===== config.mk =====
export PLATFORM = ihp-sg13g2
export DESIGN_NAME = imem_fetch_responder
export DESIGN_NICKNAME = d
export VERILOG_FILES = /design/src/rtl/imem_fetch_responder.sv
export SDC_FILE = /design/constraint.sdc
export NUM_CORES = 2
export LEC_CHECK = 0
export BUFFER_PORTS_ARGS = -buffer_cell sg13g2_buf_1
export CORE_AREA = 24 24 919 922
export CTS_CLUSTER_DIAMETER = 30
export DETAILED_ROUTE_END_ITERATION = 12
export DIE_AREA = 0 0 943 946
export PLACE_DENSITY_LB_ADDON = 0.08
export SKIP_LAST_GASP = 1
export SLEW_MARGIN = 30
export SYNTH_ARGS = -nofsm -noshare
export SYNTH_HDL_FRONTEND = slang
export SYNTH_SLANG_ARGS = --single-unit

===== constraint.sdc =====
create_clock -name clk -period 2.7 [get_ports clk]
set_input_delay 0.27 -clock clk [delete_from_list [all_inputs] [get_ports clk]]
set_output_delay 0.27 -clock clk [all_outputs]
set_load 0.1 [all_outputs]

===== src/rtl/imem_fetch_responder.sv =====
// Instruction-memory responder: accepts one fetch at a time over a valid/ready
// handshake, waits WAIT cycles, reads the local store and queues the result in
// a 2-entry response FIFO. flush drops the in-flight fetch and queued responses.
module imem_fetch_responder #(
  parameter int AW    = 16,
  parameter int DW    = 16,
  parameter int DEPTH = 256,
  parameter int WAIT  = 1
) (
  input  logic          clk,
  input  logic          rst,
  input  logic          req_valid,
  output logic          req_ready,
  input  logic [AW-1:0] req_addr,
  output logic          rsp_valid,
  input  logic          rsp_ready,
  output logic [DW-1:0] rsp_data,
  output logic [AW-1:0] rsp_addr,
  output logic          rsp_err,
  input  logic          flush,
  input  logic          ld_en,
  input  logic [AW-1:0] ld_addr,
  input  logic [DW-1:0] ld_data
);

  localparam int IW = (DEPTH > 1) ? $clog2(DEPTH) : 1;
  localparam int CW = (WAIT > 1) ? $clog2(WAIT) : 1;
  localparam logic [CW-1:0] CNT_INIT = (WAIT > 0) ? CW'(WAIT - 1) : '0;
  // One extra bit so DEPTH == 2**AW is still representable for the range check.
  localparam logic [AW:0] DEPTH_W = (AW + 1)'(DEPTH);

  typedef enum logic [1:0] {
    IDLE  = 2'd0,
    WAITS = 2'd1,
    READ  = 2'd2
  } state_t;

  typedef struct packed {
    logic [DW-1:0] data;
    logic [AW-1:0] addr;
    logic          err;
  } entry_t;

  state_t        state_q, state_d;
  logic [CW-1:0] cnt_q, cnt_d;
  logic [1:0]    count_q, count_d;
  entry_t        e0_q, e0_d;
  entry_t        e1_q, e1_d;
  logic [AW-1:0] addr_q, addr_d;
  logic [DW-1:0] mem_q [DEPTH];

  logic          accept;
  logic          push;
  logic          pop;
  logic          addr_in_range;
  logic          ld_in_range;
  entry_t        new_entry;

  // Handshake and head-of-FIFO outputs.
  assign req_ready     = (state_q == IDLE) && (count_q != 2'd2) && !flush;
  assign accept        = req_valid && req_ready;
  assign rsp_valid     = (count_q != 2'd0);
  assign pop           = rsp_valid && rsp_ready;
  assign rsp_data      = e0_q.data;
  assign rsp_addr      = e0_q.addr;
  assign rsp_err       = e0_q.err;
  assign addr_in_range = ({1'b0, addr_q} < DEPTH_W);
  assign ld_in_range   = ({1'b0, ld_addr} < DEPTH_W);

  // Build the response for the latched address; out-of-range returns a NOP.
  always_comb begin
    new_entry      = '0;
    new_entry.addr = addr_q;
    if (addr_in_range) begin
      new_entry.data = mem_q[addr_q[IW-1:0]];
      new_entry.err  = 1'b0;
    end else begin
      new_entry.data = '0;
      new_entry.err  = 1'b1;
    end
  end

  // Fetch FSM next state: IDLE -> (WAITS) -> READ -> IDLE; flush overrides.
  always_comb begin
    state_d = state_q;
    cnt_d   = cnt_q;
    push    = 1'b0;
    addr_d  = addr_q;
    case (state_q)
      IDLE: begin
        if (accept) begin
          addr_d = req_addr;
          if (WAIT == 0) begin
            state_d = READ;
          end else begin
            state_d = WAITS;
            cnt_d   = CNT_INIT;
          end
        end
      end
      WAITS: begin
        if (cnt_q == '0) begin
          state_d = READ;
        end else begin
          cnt_d = cnt_q - CW'(1);
        end
      end
      READ: begin
        push    = 1'b1;
        state_d = IDLE;
      end
      default: begin
        state_d = IDLE;
      end
    endcase
    if (flush) begin
      state_d = IDLE;
      cnt_d   = '0;
      push    = 1'b0;
    end
  end

  // FIFO next state: head is always e0; a pop shifts e1 forward.
  always_comb begin
    e0_d    = e0_q;
    e1_d    = e1_q;
    count_d = count_q;
    if (flush) begin
      count_d = 2'd0;
    end else begin
      case ({push, pop})
        2'b10: begin
          if (count_q == 2'd0) begin
            e0_d = new_entry;
          end else begin
            e1_d = new_entry;
          end
          count_d = count_q + 2'd1;
        end
        2'b01: begin
          e0_d    = e1_q;
          count_d = count_q - 2'd1;
        end
        2'b11: begin
          if (count_q == 2'd1) begin
            e0_d = new_entry;
          end else begin
            e0_d = e1_q;
            e1_d = new_entry;
          end
        end
        default: begin
          count_d = count_q;
        end
      endcase
    end
  end

  // Control and FIFO registers; cleared by the asynchronous reset.
  always_ff @(posedge clk or negedge rst) begin
    if (!rst) begin
      state_q <= IDLE;
      cnt_q   <= '0;
      count_q <= 2'd0;
      e0_q    <= '0;
      e1_q    <= '0;
    end else begin
      state_q <= state_d;
      cnt_q   <= cnt_d;
      count_q <= count_d;
      e0_q    <= e0_d;
      e1_q    <= e1_d;
    end
  end

  // Latched fetch address and instruction store; the store survives reset and
  // a same-edge load to the address being read returns the old word.
  always_ff @(posedge clk) begin
    addr_q <= addr_d;
    if (ld_en && ld_in_range) begin
      mem_q[ld_addr[IW-1:0]] <= ld_data;
    end
  end

endmodule


===== ihp-sg13g2_excerpts/config.mk =====
# From ihp-sg13g2/config.mk (excerpt)
# A value set with ?= is a default, which the design's own settings replace.
export DONT_USE_CELLS += \
sg13g2_lgcp_1 \
sg13g2_sighold \
sg13g2_slgcp_1 \
sg13g2_dfrbp_2
export IO_PLACER_V ?= Metal2
export IO_PLACER_H ?= Metal3
export MIN_ROUTING_LAYER    ?= Metal2
export MAX_ROUTING_LAYER    ?= Metal5

===== ihp-sg13g2_excerpts/tech.lef =====
# From ihp-sg13g2/lef/sg13g2_tech.lef (excerpt)
LAYER Metal1
  TYPE ROUTING ;
  DIRECTION HORIZONTAL ;
  PITCH 0.42 ;
  WIDTH 0.16 ;
END Metal1
LAYER Metal2
  TYPE ROUTING ;
  DIRECTION VERTICAL ;
  PITCH 0.48 ;
  WIDTH 0.20 ;
END Metal2
LAYER Metal3
  TYPE ROUTING ;
  DIRECTION HORIZONTAL ;
  PITCH 0.42 ;
  WIDTH 0.20 ;
END Metal3
LAYER Metal4
  TYPE ROUTING ;
  DIRECTION VERTICAL ;
  PITCH 0.48 ;
  WIDTH 0.20 ;
END Metal4
LAYER Metal5
  TYPE ROUTING ;
  DIRECTION HORIZONTAL ;
  PITCH 0.42 ;
  WIDTH 0.20 ;
END Metal5
# From ihp-sg13g2/lef/sg13g2_stdcell.lef (excerpt)
SITE CoreSite
  CLASS CORE ;
  SIZE 0.48 BY 3.78 ;
END CoreSite

===== ihp-sg13g2_excerpts/setRC.tcl =====
# From ihp-sg13g2/setRC.tcl (excerpt)
# kohm/um and pF/um, for estimates until the routed wires are extracted.
set_layer_rc -layer Metal2 -resistance 2.53519E-03 -capacitance 1.69121E-04
set_layer_rc -layer Metal3 -resistance 1.54329E-03 -capacitance 1.82832E-04
set_layer_rc -layer Metal4 -resistance 6.31424E-04 -capacitance 1.66454E-04
set_layer_rc -layer Metal5 -resistance 6.84051E-04 -capacitance 8.57431E-05
set_wire_rc -signal -resistance 2.07259E-03 -capacitance 1.73072E-04
set_wire_rc -clock -resistance 2.48603E-03 -capacitance 1.44812E-04

===== ihp-sg13g2_excerpts/cells.lib =====
/* Parts of the Liberty data used for synthesis and timing (excerpt, values as in the source).
   Cells: for some kinds of gate, the type with the most instances after synthesis. Some cells of
   the worst setup path after layout are included. Delay tables are given for some arcs of that
   path. Of an arc's conditions, only those that set its delay on the path are kept. The other
   tables are samples, cut to their first index points. Everything else is left out. */
/* ihp-sg13g2/lib/sg13g2_stdcell_typ_1p20V_25C.lib */
library (sg13g2_stdcell_typ_1p20V_25C) {
  delay_model : table_lookup;
  capacitive_load_unit (1,pf);
  leakage_power_unit : "1pW";
  time_unit : "1ns";
  voltage_unit : "1V";
  nom_temperature : 25;
  nom_voltage : 1.2;
  operating_conditions (sg13g2_stdcell_typ_1p20V_25C) {
    process : 1;
    temperature : 25;
    voltage : 1.2;
  }
  lu_table_template (TIMING_DELAY_7x7ds1) {
    variable_1 : input_net_transition;
    variable_2 : total_output_net_capacitance;
  }
  power_lut_template (passive_POWER_7x1ds1) {
    variable_1 : input_transition_time;
  }
  cell (sg13g2_a21o_1) {
    area : 12.7008;
    pin (X) {
      direction : "output";
      function : "((A1*A2)+B1)";
      max_capacitance : 0.3;
      timing () {
        related_pin : "B1";
        timing_sense : positive_unate;
        timing_type : combinational;
        when : "(A1 * !A2)";
        cell_rise (TIMING_DELAY_7x7ds1) {
          index_1 ("0.0186, 0.0966, 0.174, 0.3294, 0.6408, 1.263, 2.5074");
          index_2 ("0.001, 0.0234, 0.039, 0.0648, 0.108, 0.18, 0.3");
          values ( \
            "0.0528939, 0.119182, 0.162454, 0.234033, 0.353477, 0.552233, 0.883901", \
            "0.0869486, 0.154797, 0.198204, 0.269648, 0.389098, 0.588219, 0.919637", \
            "0.1082, 0.178382, 0.221807, 0.293328, 0.412742, 0.611809, 0.94361", \
            "0.137853, 0.21279, 0.256154, 0.327663, 0.447181, 0.64617, 0.977618", \
            "0.178423, 0.263195, 0.306937, 0.377996, 0.497731, 0.696729, 1.02797", \
            "0.22932, 0.331993, 0.376173, 0.446838, 0.56613, 0.765371, 1.09687", \
            "0.294517, 0.42102, 0.470715, 0.5439, 0.663556, 0.86313, 1.19448" \
          );
        }
      }
    }
    pin (A1) {
      direction : "input";
      capacitance : 0.00271758;
      rise_capacitance : 0.00270998;
      fall_capacitance : 0.00272519;
    }
    pin (A2) {
      direction : "input";
      capacitance : 0.00280734;
      rise_capacitance : 0.00285139;
      fall_capacitance : 0.00276328;
    }
    pin (B1) {
      direction : "input";
      capacitance : 0.00263163;
      rise_capacitance : 0.00269596;
      fall_capacitance : 0.00256731;
    }
  }
  cell (sg13g2_a22oi_1) {
    area : 10.8486;
    cell_leakage_power : 138.865;
    pin (Y) {
      direction : "output";
      function : "!((A1*A2)+(B1*B2))";
      max_capacitance : 0.3;
    }
    pin (A1) {
      direction : "input";
      capacitance : 0.00310361;
      rise_capacitance : 0.00308057;
      fall_capacitance : 0.00312665;
    }
    pin (A2) {
      direction : "input";
      capacitance : 0.00309569;
      rise_capacitance : 0.00314706;
      fall_capacitance : 0.00304433;
    }
    pin (B1) {
      direction : "input";
      capacitance : 0.00303787;
      rise_capacitance : 0.00317505;
      fall_capacitance : 0.0029007;
    }
    pin (B2) {
      direction : "input";
      capacitance : 0.00301539;
      rise_capacitance : 0.00307879;
      fall_capacitance : 0.002952;
    }
  }
  cell (sg13g2_buf_1) {
    area : 7.2576;
    cell_leakage_power : 110.317;
    pin (X) {
      direction : "output";
      function : "A";
      max_capacitance : 0.3;
    }
    pin (A) {
      direction : "input";
      capacitance : 0.00226339;
      rise_capacitance : 0.00229273;
      fall_capacitance : 0.00223405;
    }
  }
  cell (sg13g2_buf_4) {
    area : 14.5152;
    pin (X) {
      direction : "output";
      function : "A";
      max_capacitance : 1.2;
      timing () {
        related_pin : "A";
        timing_sense : positive_unate;
        timing_type : combinational;
        cell_fall (TIMING_DELAY_7x7ds1) {
          index_1 ("0.0186, 0.0966, 0.174, 0.3294, 0.6408, 1.263, 2.5074");
          index_2 ("0.001, 0.0936, 0.156, 0.2592, 0.432, 0.72, 1.2");
          values ( \
            "0.0624446, 0.126646, 0.162059, 0.219971, 0.3164, 0.47678, 0.744084", \
            "0.0998451, 0.165055, 0.200625, 0.258456, 0.354944, 0.515315, 0.782426", \
            "0.124525, 0.191821, 0.227359, 0.285247, 0.381483, 0.541902, 0.809068", \
            "0.159644, 0.231784, 0.267445, 0.325087, 0.421314, 0.581694, 0.848629", \
            "0.206049, 0.287523, 0.324136, 0.381138, 0.476863, 0.636349, 0.903047", \
            "0.260422, 0.356317, 0.393672, 0.451581, 0.546171, 0.704788, 0.970741", \
            "0.316414, 0.433542, 0.476436, 0.536923, 0.632485, 0.792146, 1.05667" \
          );
        }
      }
    }
    pin (A) {
      direction : "input";
      capacitance : 0.00370215;
      rise_capacitance : 0.0038592;
      fall_capacitance : 0.00354511;
    }
  }
  cell (sg13g2_dfrbpq_1) {
    area : 48.9888;
    cell_leakage_power : 510.516;
    pin (Q) {
      direction : "output";
      function : "IQ";
      max_capacitance : 0.3;
    }
    pin (CLK) {
      direction : "input";
      capacitance : 0.00276968;
      rise_capacitance : 0.00296935;
      fall_capacitance : 0.00253673;
      internal_power () {
        rise_power (passive_POWER_7x1ds1) {
          index_1 ("0.0186, 0.0966");
          values ( \
            "0.0110468, 0.0106605" \
          );
        }
      }
    }
    pin (D) {
      direction : "input";
      capacitance : 0.00141962;
      rise_capacitance : 0.00140953;
      fall_capacitance : 0.00142972;
    }
    pin (RESET_B) {
      direction : "input";
      capacitance : 0.00508666;
      rise_capacitance : 0.00509659;
      fall_capacitance : 0.00507838;
    }
    ff (IQ,IQN) {
      clear : "RESET_B'";
      clocked_on : "CLK";
      next_state : "D";
    }
  }
  cell (sg13g2_mux2_1) {
    area : 18.144;
    cell_leakage_power : 246.339;
    pin (X) {
      direction : "output";
      function : "(!S*A0)+(S*A1)";
      max_capacitance : 0.3;
    }
    pin (A0) {
      direction : "input";
      capacitance : 0.00278055;
      rise_capacitance : 0.00282301;
      fall_capacitance : 0.00273808;
    }
    pin (A1) {
      direction : "input";
      capacitance : 0.00288461;
      rise_capacitance : 0.0029269;
      fall_capacitance : 0.00284232;
    }
    pin (S) {
      direction : "input";
      capacitance : 0.00505031;
      rise_capacitance : 0.00509659;
      fall_capacitance : 0.00500403;
    }
  }
  cell (sg13g2_nand2_1) {
    area : 7.2576;
    cell_leakage_power : 81.2456;
    pin (Y) {
      direction : "output";
      function : "!(A*B)";
      max_capacitance : 0.3;
    }
    pin (A) {
      direction : "input";
      capacitance : 0.00288593;
      rise_capacitance : 0.00292764;
      fall_capacitance : 0.00284422;
    }
    pin (B) {
      direction : "input";
      capacitance : 0.00297812;
      rise_capacitance : 0.00309603;
      fall_capacitance : 0.0028602;
    }
  }
  cell (sg13g2_nor2b_1) {
    area : 9.072;
    pin (Y) {
      direction : "output";
      function : "!(A+!B_N)";
      max_capacitance : 0.3;
      timing () {
        related_pin : "A";
        timing_sense : negative_unate;
        timing_type : combinational;
        cell_fall (TIMING_DELAY_7x7ds1) {
          index_1 ("0.0186, 0.0966, 0.174, 0.3294, 0.6408, 1.263, 2.5074");
          index_2 ("0.001, 0.0234, 0.039, 0.0648, 0.108, 0.18, 0.3");
          values ( \
            "0.0218649, 0.0737125, 0.108211, 0.165156, 0.260477, 0.419347, 0.684112", \
            "0.0430792, 0.119788, 0.157283, 0.215415, 0.310776, 0.469645, 0.734273", \
            "0.0544813, 0.15415, 0.198173, 0.261727, 0.359744, 0.518857, 0.783385", \
            "0.0687593, 0.205549, 0.262289, 0.339516, 0.449647, 0.615229, 0.880707", \
            "0.0872191, 0.280762, 0.358065, 0.460062, 0.597672, 0.79008, 1.07372", \
            "0.108967, 0.384378, 0.495463, 0.635317, 0.822715, 1.06855, 1.40809", \
            "0.130693, 0.515384, 0.677396, 0.882971, 1.1426, 1.48354, 1.92662" \
          );
        }
      }
    }
    pin (A) {
      direction : "input";
      capacitance : 0.00292348;
      rise_capacitance : 0.00299738;
      fall_capacitance : 0.00284958;
    }
    pin (B_N) {
      direction : "input";
      capacitance : 0.00226593;
      rise_capacitance : 0.00229613;
      fall_capacitance : 0.00223574;
    }
  }
}

After elaboration in Yosys (flattened, before gate mapping)
Memory sizes are Yosys's and may differ from the RTL's. A register that Yosys moved wholly into a read port is not among the register bits.
Cells that the tools add are included.

word-level totals
  bits in registers = 87
  bits in writable memories = 4096
  input port bits = 54
  output and inout bits = 35
  word-level logic and storage cells = 70
  memories kept = 1

operators by class
  add/subtract/negate cells = 3
  magnitude comparators = 2
  equality and inequality tests = 12
  multiplexer cells = 23
  bitwise operators = 1
  reduce and logical (&&, ||, !) cells = 18

memory list
  name   depth  width  read ports  clocked after memory_dff  write ports  RTL line  source
  mem_q  256    16     1           1                         1            50        logic [DW-1:0] mem_q [DEPTH];

operator list
  kind                 number
  $mux 33              4
  $pmux 33 s3          1
  $pmux 33 s2          1
  $lt 16x9->1 const B  2
  $mux 16              1
  $reduce_bool 3->1    3
  $mux 1               8
  $mux 2               4
  $mux 8               1
  $ne 2x2->1 const B   4
  $pmux 2 s2           2
  $eq 2x1->1 const B   3
  $eq 2x2->1 const B   3
  $ne 3x3->1 const B   2
  $reduce_and 2->1     3
  $logic_and 1x1->1    5
  $logic_not 2->1      2
  $reduce_and 4->1     1
  $reduce_bool 2->1    2
  $reduce_and 3->1     1
  $add 2x1->2 const B  1
  $pmux 1 s2           1
  $sub 2x1->2 const B  1
  $logic_not 1->1      1
  2 further kinds      2

Depth between registers and ports, before layout
  depth in word-level cells = 7
  gate-level depth with buffers = 13
  depth with buffers taken out = 8

Least setup slack after synthesis
Ideal clock, no wire load.

  path type = input port to flip-flop
  start = input port flush
  end = register (tool-made name)
  setup time = 120 ps
  arrival = 2403 ps
  data required time = 2580 ps
  slack = 178 ps
  stages = 6
  cell sequence = buf_1 -> nor4_1 -> nand2_1 -> buf_1 -> buf_2 -> mux2_1

RTL lines
  element          RTL line  source
  start, declared  20        input logic flush,

The excerpt's cells in the synthesized netlist
cells by type
  cell              number  area of all instances (sq um)
  mux2_1            4347    78872.0
  dfrbpq_1          4190    205263.1
  buf_1             543     3940.9
  buf_4             441     6401.2
  nand2_1           400     2903.0
  a22oi_1           190     2061.2
  nor2b_1           40      362.9
  a21o_1            22      279.4
  other types (29)  2680    59182.1
  all cells         12853   359265.8

Slew, load and delay along the final worst setup path
Extracted parasitics: loads include the wires, and delays are computed at the effective capacitance, not at the whole load.

launch
  path type = flip-flop to flip-flop
  launch clock arrival = 0.6060 ns

arcs
  cell      timing arc  edges         input wire delay (ns)  slew at the input (ns)  load (pF)  cell delay (ns)  arrival at the output (ns)
  dfrbpq_2  CLK to Q    rise to rise  0.0000                 0.0200                  0.0866     0.2938           0.8998
  buf_2     A to X      rise to rise  0.0033                 0.1808                  0.0167     0.1442           1.0472
  buf_2     A to X      rise to rise  0.0001                 0.0495                  0.0411     0.1324           1.1798
  nor2b_1   A to Y      rise to fall  0.0005                 0.0927                  0.0145     0.0875           1.2678
  buf_4     A to X      fall to fall  0.0001                 0.0654                  0.0972     0.1476           1.4155
  buf_1     A to X      fall to fall  0.0037                 0.0858                  0.0300     0.1516           1.5708
  a221oi_1  B2 to Y     fall to rise  0.0007                 0.0988                  0.0102     0.2197           1.7912
  a221oi_1  B1 to Y     rise to fall  0.0002                 0.1908                  0.0082     0.1412           1.9326
  a221oi_1  B2 to Y     fall to rise  0.0001                 0.1110                  0.0634     0.6920           2.6247
  buf_4     A to X      rise to rise  0.0055                 0.8308                  0.0078     0.2860           2.9162
  a221oi_1  B1 to Y     rise to fall  0.0001                 0.0604                  0.0081     0.0946           3.0109
  nor3_1    B to Y      fall to rise  0.0001                 0.1170                  0.0039     0.1274           3.1384
  a21o_1    B1 to X     rise to rise  0.0000                 0.0955                  0.0022     0.0902           3.2287

end of the path
  arrival = 3.2287 ns
  data required time = 3.1867 ns
  slack = -0.0420 ns

==> results.tsv <==
metric	value	unit
outcome	finished with violations	
violations	fanout limit, setup timing	
fin_ws	-0.0420	ns
fmax	365	MHz
p_int	198	mW
final_layout_size_suffix_gt1_share	16.8	%
cts.htree.levels	8	
synth-simple-area-share	2.72	%
arrival	3.23	ns
stdcell_area	489000	um2
worst_pin_slew	0.949	ns
pwr-share-clk	57.4	%
min_period_over_period	102	%
ff2ff_setup_slack	-0.04	ns
end_kind	flip-flop	
p_leak	24000	nW
drc	0	
fin_skew	0.0169	ns
wl_metal2	452	mm
ys_top_cells_by_area	dfrbpq_1 (57%), mux2_1 (22%), mux4_1 (11%)	
grt_overflow	0	
yosys-top-cells-count	mux2_1 (4347), dfrbpq_1 (4190), mux4_1 (999)	
slew_headroom	62.2	%
placed_cells_incl_taps	18100	
cts-root-buf	buf_16	
cts_made_buffers	1682	
setup_tns	-0.116	ns
wl_per_cell	44.5	um
dieArea	892000	um2
maxCapViolations	0	
syn_inst	12900	
critPathLaunchType	flip-flop	
place.gp.congestion	0.504	
path_class	reg -> reg	
yosys-mux-area-fraction	32.5	%
placed_cell_area	394000	um2
metal4_length	27.1	mm
fp.dieW	943	um
wl_metal3	451	mm
cp_cell_sequence	buf_2, buf_2, nor2b_1, buf_4, buf_1, a221oi_1, a221oi_1, a221oi_1, buf_4, a221oi_1, nor3_1, a21o_1	
dr.pass1.iters	5	
highest_layer	Metal5	
synth.yosys.seq_area_share	57.1	%
worstPathRequired	3.19	ns
crit_slowest_cell	a221oi_1	
detail-route-antenna-nets	0	
hold_path.class	reg -> reg	
grtUsageTotal	13.1	%
layout_min_cycle_time	2.74	ns
floorplan.initialDensity	45.0	%
design.portCount	89	
clkLatencyLatePin	0.60	ns
fp.dieH	946	um
yosys.cell_types.count	37	
dp_hpwl	702	mm
cts_tree	built	
clk_path_buf_depth	5	
drv_slew	0	
vdd_drop_max	29.9	mV
grt_pass1_vias	133000	
avgViaCountPerCell	5.91	
power.switching	43.9	mW
critical-path-max-stage-delay	0.69	ns
syn_area	359000	um2
setup_violations	4	
synth.ff_latch_count	4190	
instances_no_fill	20900	
ys.flop_type	dfrbpq_1	
nNetsFinal	19900	
preCtsSetupSlack	-0.357	ns
synth_xor_area_share	0.00404	%
clk_pin_slew_worst_paths	0.02	ns
hold_viol_final	0	
placementRows	236	
powerDensity	495	nW/um2
rsz0062_at_grt	true	
power.share.sequential	35.0	%
switching_share	18.2	%
postSynthAreaPerCell	28.0	um2
grt_pass1_wl	1270	mm
antenna_found_initial	48	
combPwrFrac	7.6	%
whs	0.271	ns
drv_fanout	6	
taps	0	
cp_max_fo	7	
totalWireLength	931	mm
grt_max_degree	17	
drt-initial-drc-count	7048	
synth_compound_area_share	1.73	%
synth_area_leader_cell	dfrbpq_1	
core	798000	um2
post-synth-top-count-cell	mux2_1	
syn_to_final_growth	36.1	%
worst_path_most_repeated_cell	a221oi_1	
num_vias	124000	
yosys_warnings	1	
numClockSinks	4190	
portBuffers	88	
synth_comb_area_leader	multiplexers	
yosysTopAreaCellShare	57.1	%
## cell families (layout without fill, tap and decap cells)
kind of cell	count (synthesis)	count (layout)
and+or+nand+nor	1149	1149
buffers and inverters	1576	5524
muxes	5346	5346
DFF	4190	4190
xor gates and xnor gates	1	1
AOI/OAI and AO/OA	590	590
other	1	4137
## layout by cell type (no fill, tap or decap), types with 363 or more instances in the layout
cell / n
dfrbpq_1: 4186
buf_1: 1575
buf_8: 363
mux4_1: 999
buf_2: 583
tiehi: 4120
buf_16: 1891
nand2_1: 391
inv_1: 494
mux2_1: 4340
## per-layer routing
| metal | vias to the layer above | GRT usage [%] |
|---|---|---|
| Metal2 | 58700 | 29.1 |
| Metal3 | 2274 | 23.3 |
| Metal5 | - | 0.0337 |
| Metal1 | 62700 | - |
| Metal4 | 90 | 0.403 |
## power groups by stage
stage               Clock (mW)  Sequential (mW)  Combinational [mW]
finish                     139             84.7                18.3
global route               142             84.7                19.1
CTS                        139             84.7                18.1
detailed placement           0             85.2                17.7
global placement             0             85.2                17.8
floorplan                    0             85.6                11.7
## final timing paths
kind                                         from  cells past startpoint                       end
max                                     flip-flop                     12      e1_q[28]$_DFFE_PN0P_
min in group asynchronous                     rst                      2  rsp_addr[12]$_DFFE_PN0P_
max reg2reg                             flip-flop                     12      e1_q[28]$_DFFE_PN0P_
min                        state_q[1]$_DFFE_PN0P_                      1    state_q[1]$_DFFE_PN0P_
min reg2reg                state_q[1]$_DFFE_PN0P_                      1    state_q[1]$_DFFE_PN0P_
max in group asynchronous                     rst                      4      e1_q[21]$_DFFE_PN0P_
## worst max-delay path, delay by kind of cell (launching register included)
family	cells	cell delay, ns
AO/OA/AOI/OAI	5	1.23
flip-flops	1	0.29
AND/OR/NAND/NOR	2	0.22
buffers and inverters	5	0.86
## timing repair
item / 4_1_cts / 5_1_grt
setup buffers: 32 / 8
pin swaps: 22 / 46
gates resized for setup: 107 / 84
hold endpoints to repair: 79 / 0
hold buffers: 39 / 0
endpoints found under the setup margin: 29 / 32
## final cells by class
type,instances,area [um2]
Antenna cell,17,92.5
Multi-Input combinational cell,7086,133000
Clock buffer,1999,87700
Tie cell,4120,29900
Fill cell,36400,309000
Sequential cell,4190,205000
Clock inverter,788,4950
Timing Repair Buffer,2697,27600
Inverter,40,225
## through the flow
stage          power [mW]  utilization, %
5_1_grt               246            61.2
4_1_cts               242            61.2
3_5_place_dp          103            49.3
3_3_place_gp          103            49.3
6_report              242            61.2
2_1_floorplan        97.3               -
## flip-flops by register name, indices dropped and copies added, names as in the netlist, named ones only
| register | count |
|---|---|
| rsp_data | 16 |
| state_q | 2 |
| e1_q | 33 |
| mem_q | 4096 |
| count_q | 2 |
| rsp_addr | 16 |
| rsp_err | 1 |
| addr_q | 16 |
Power figures use the tool's default switching activity.
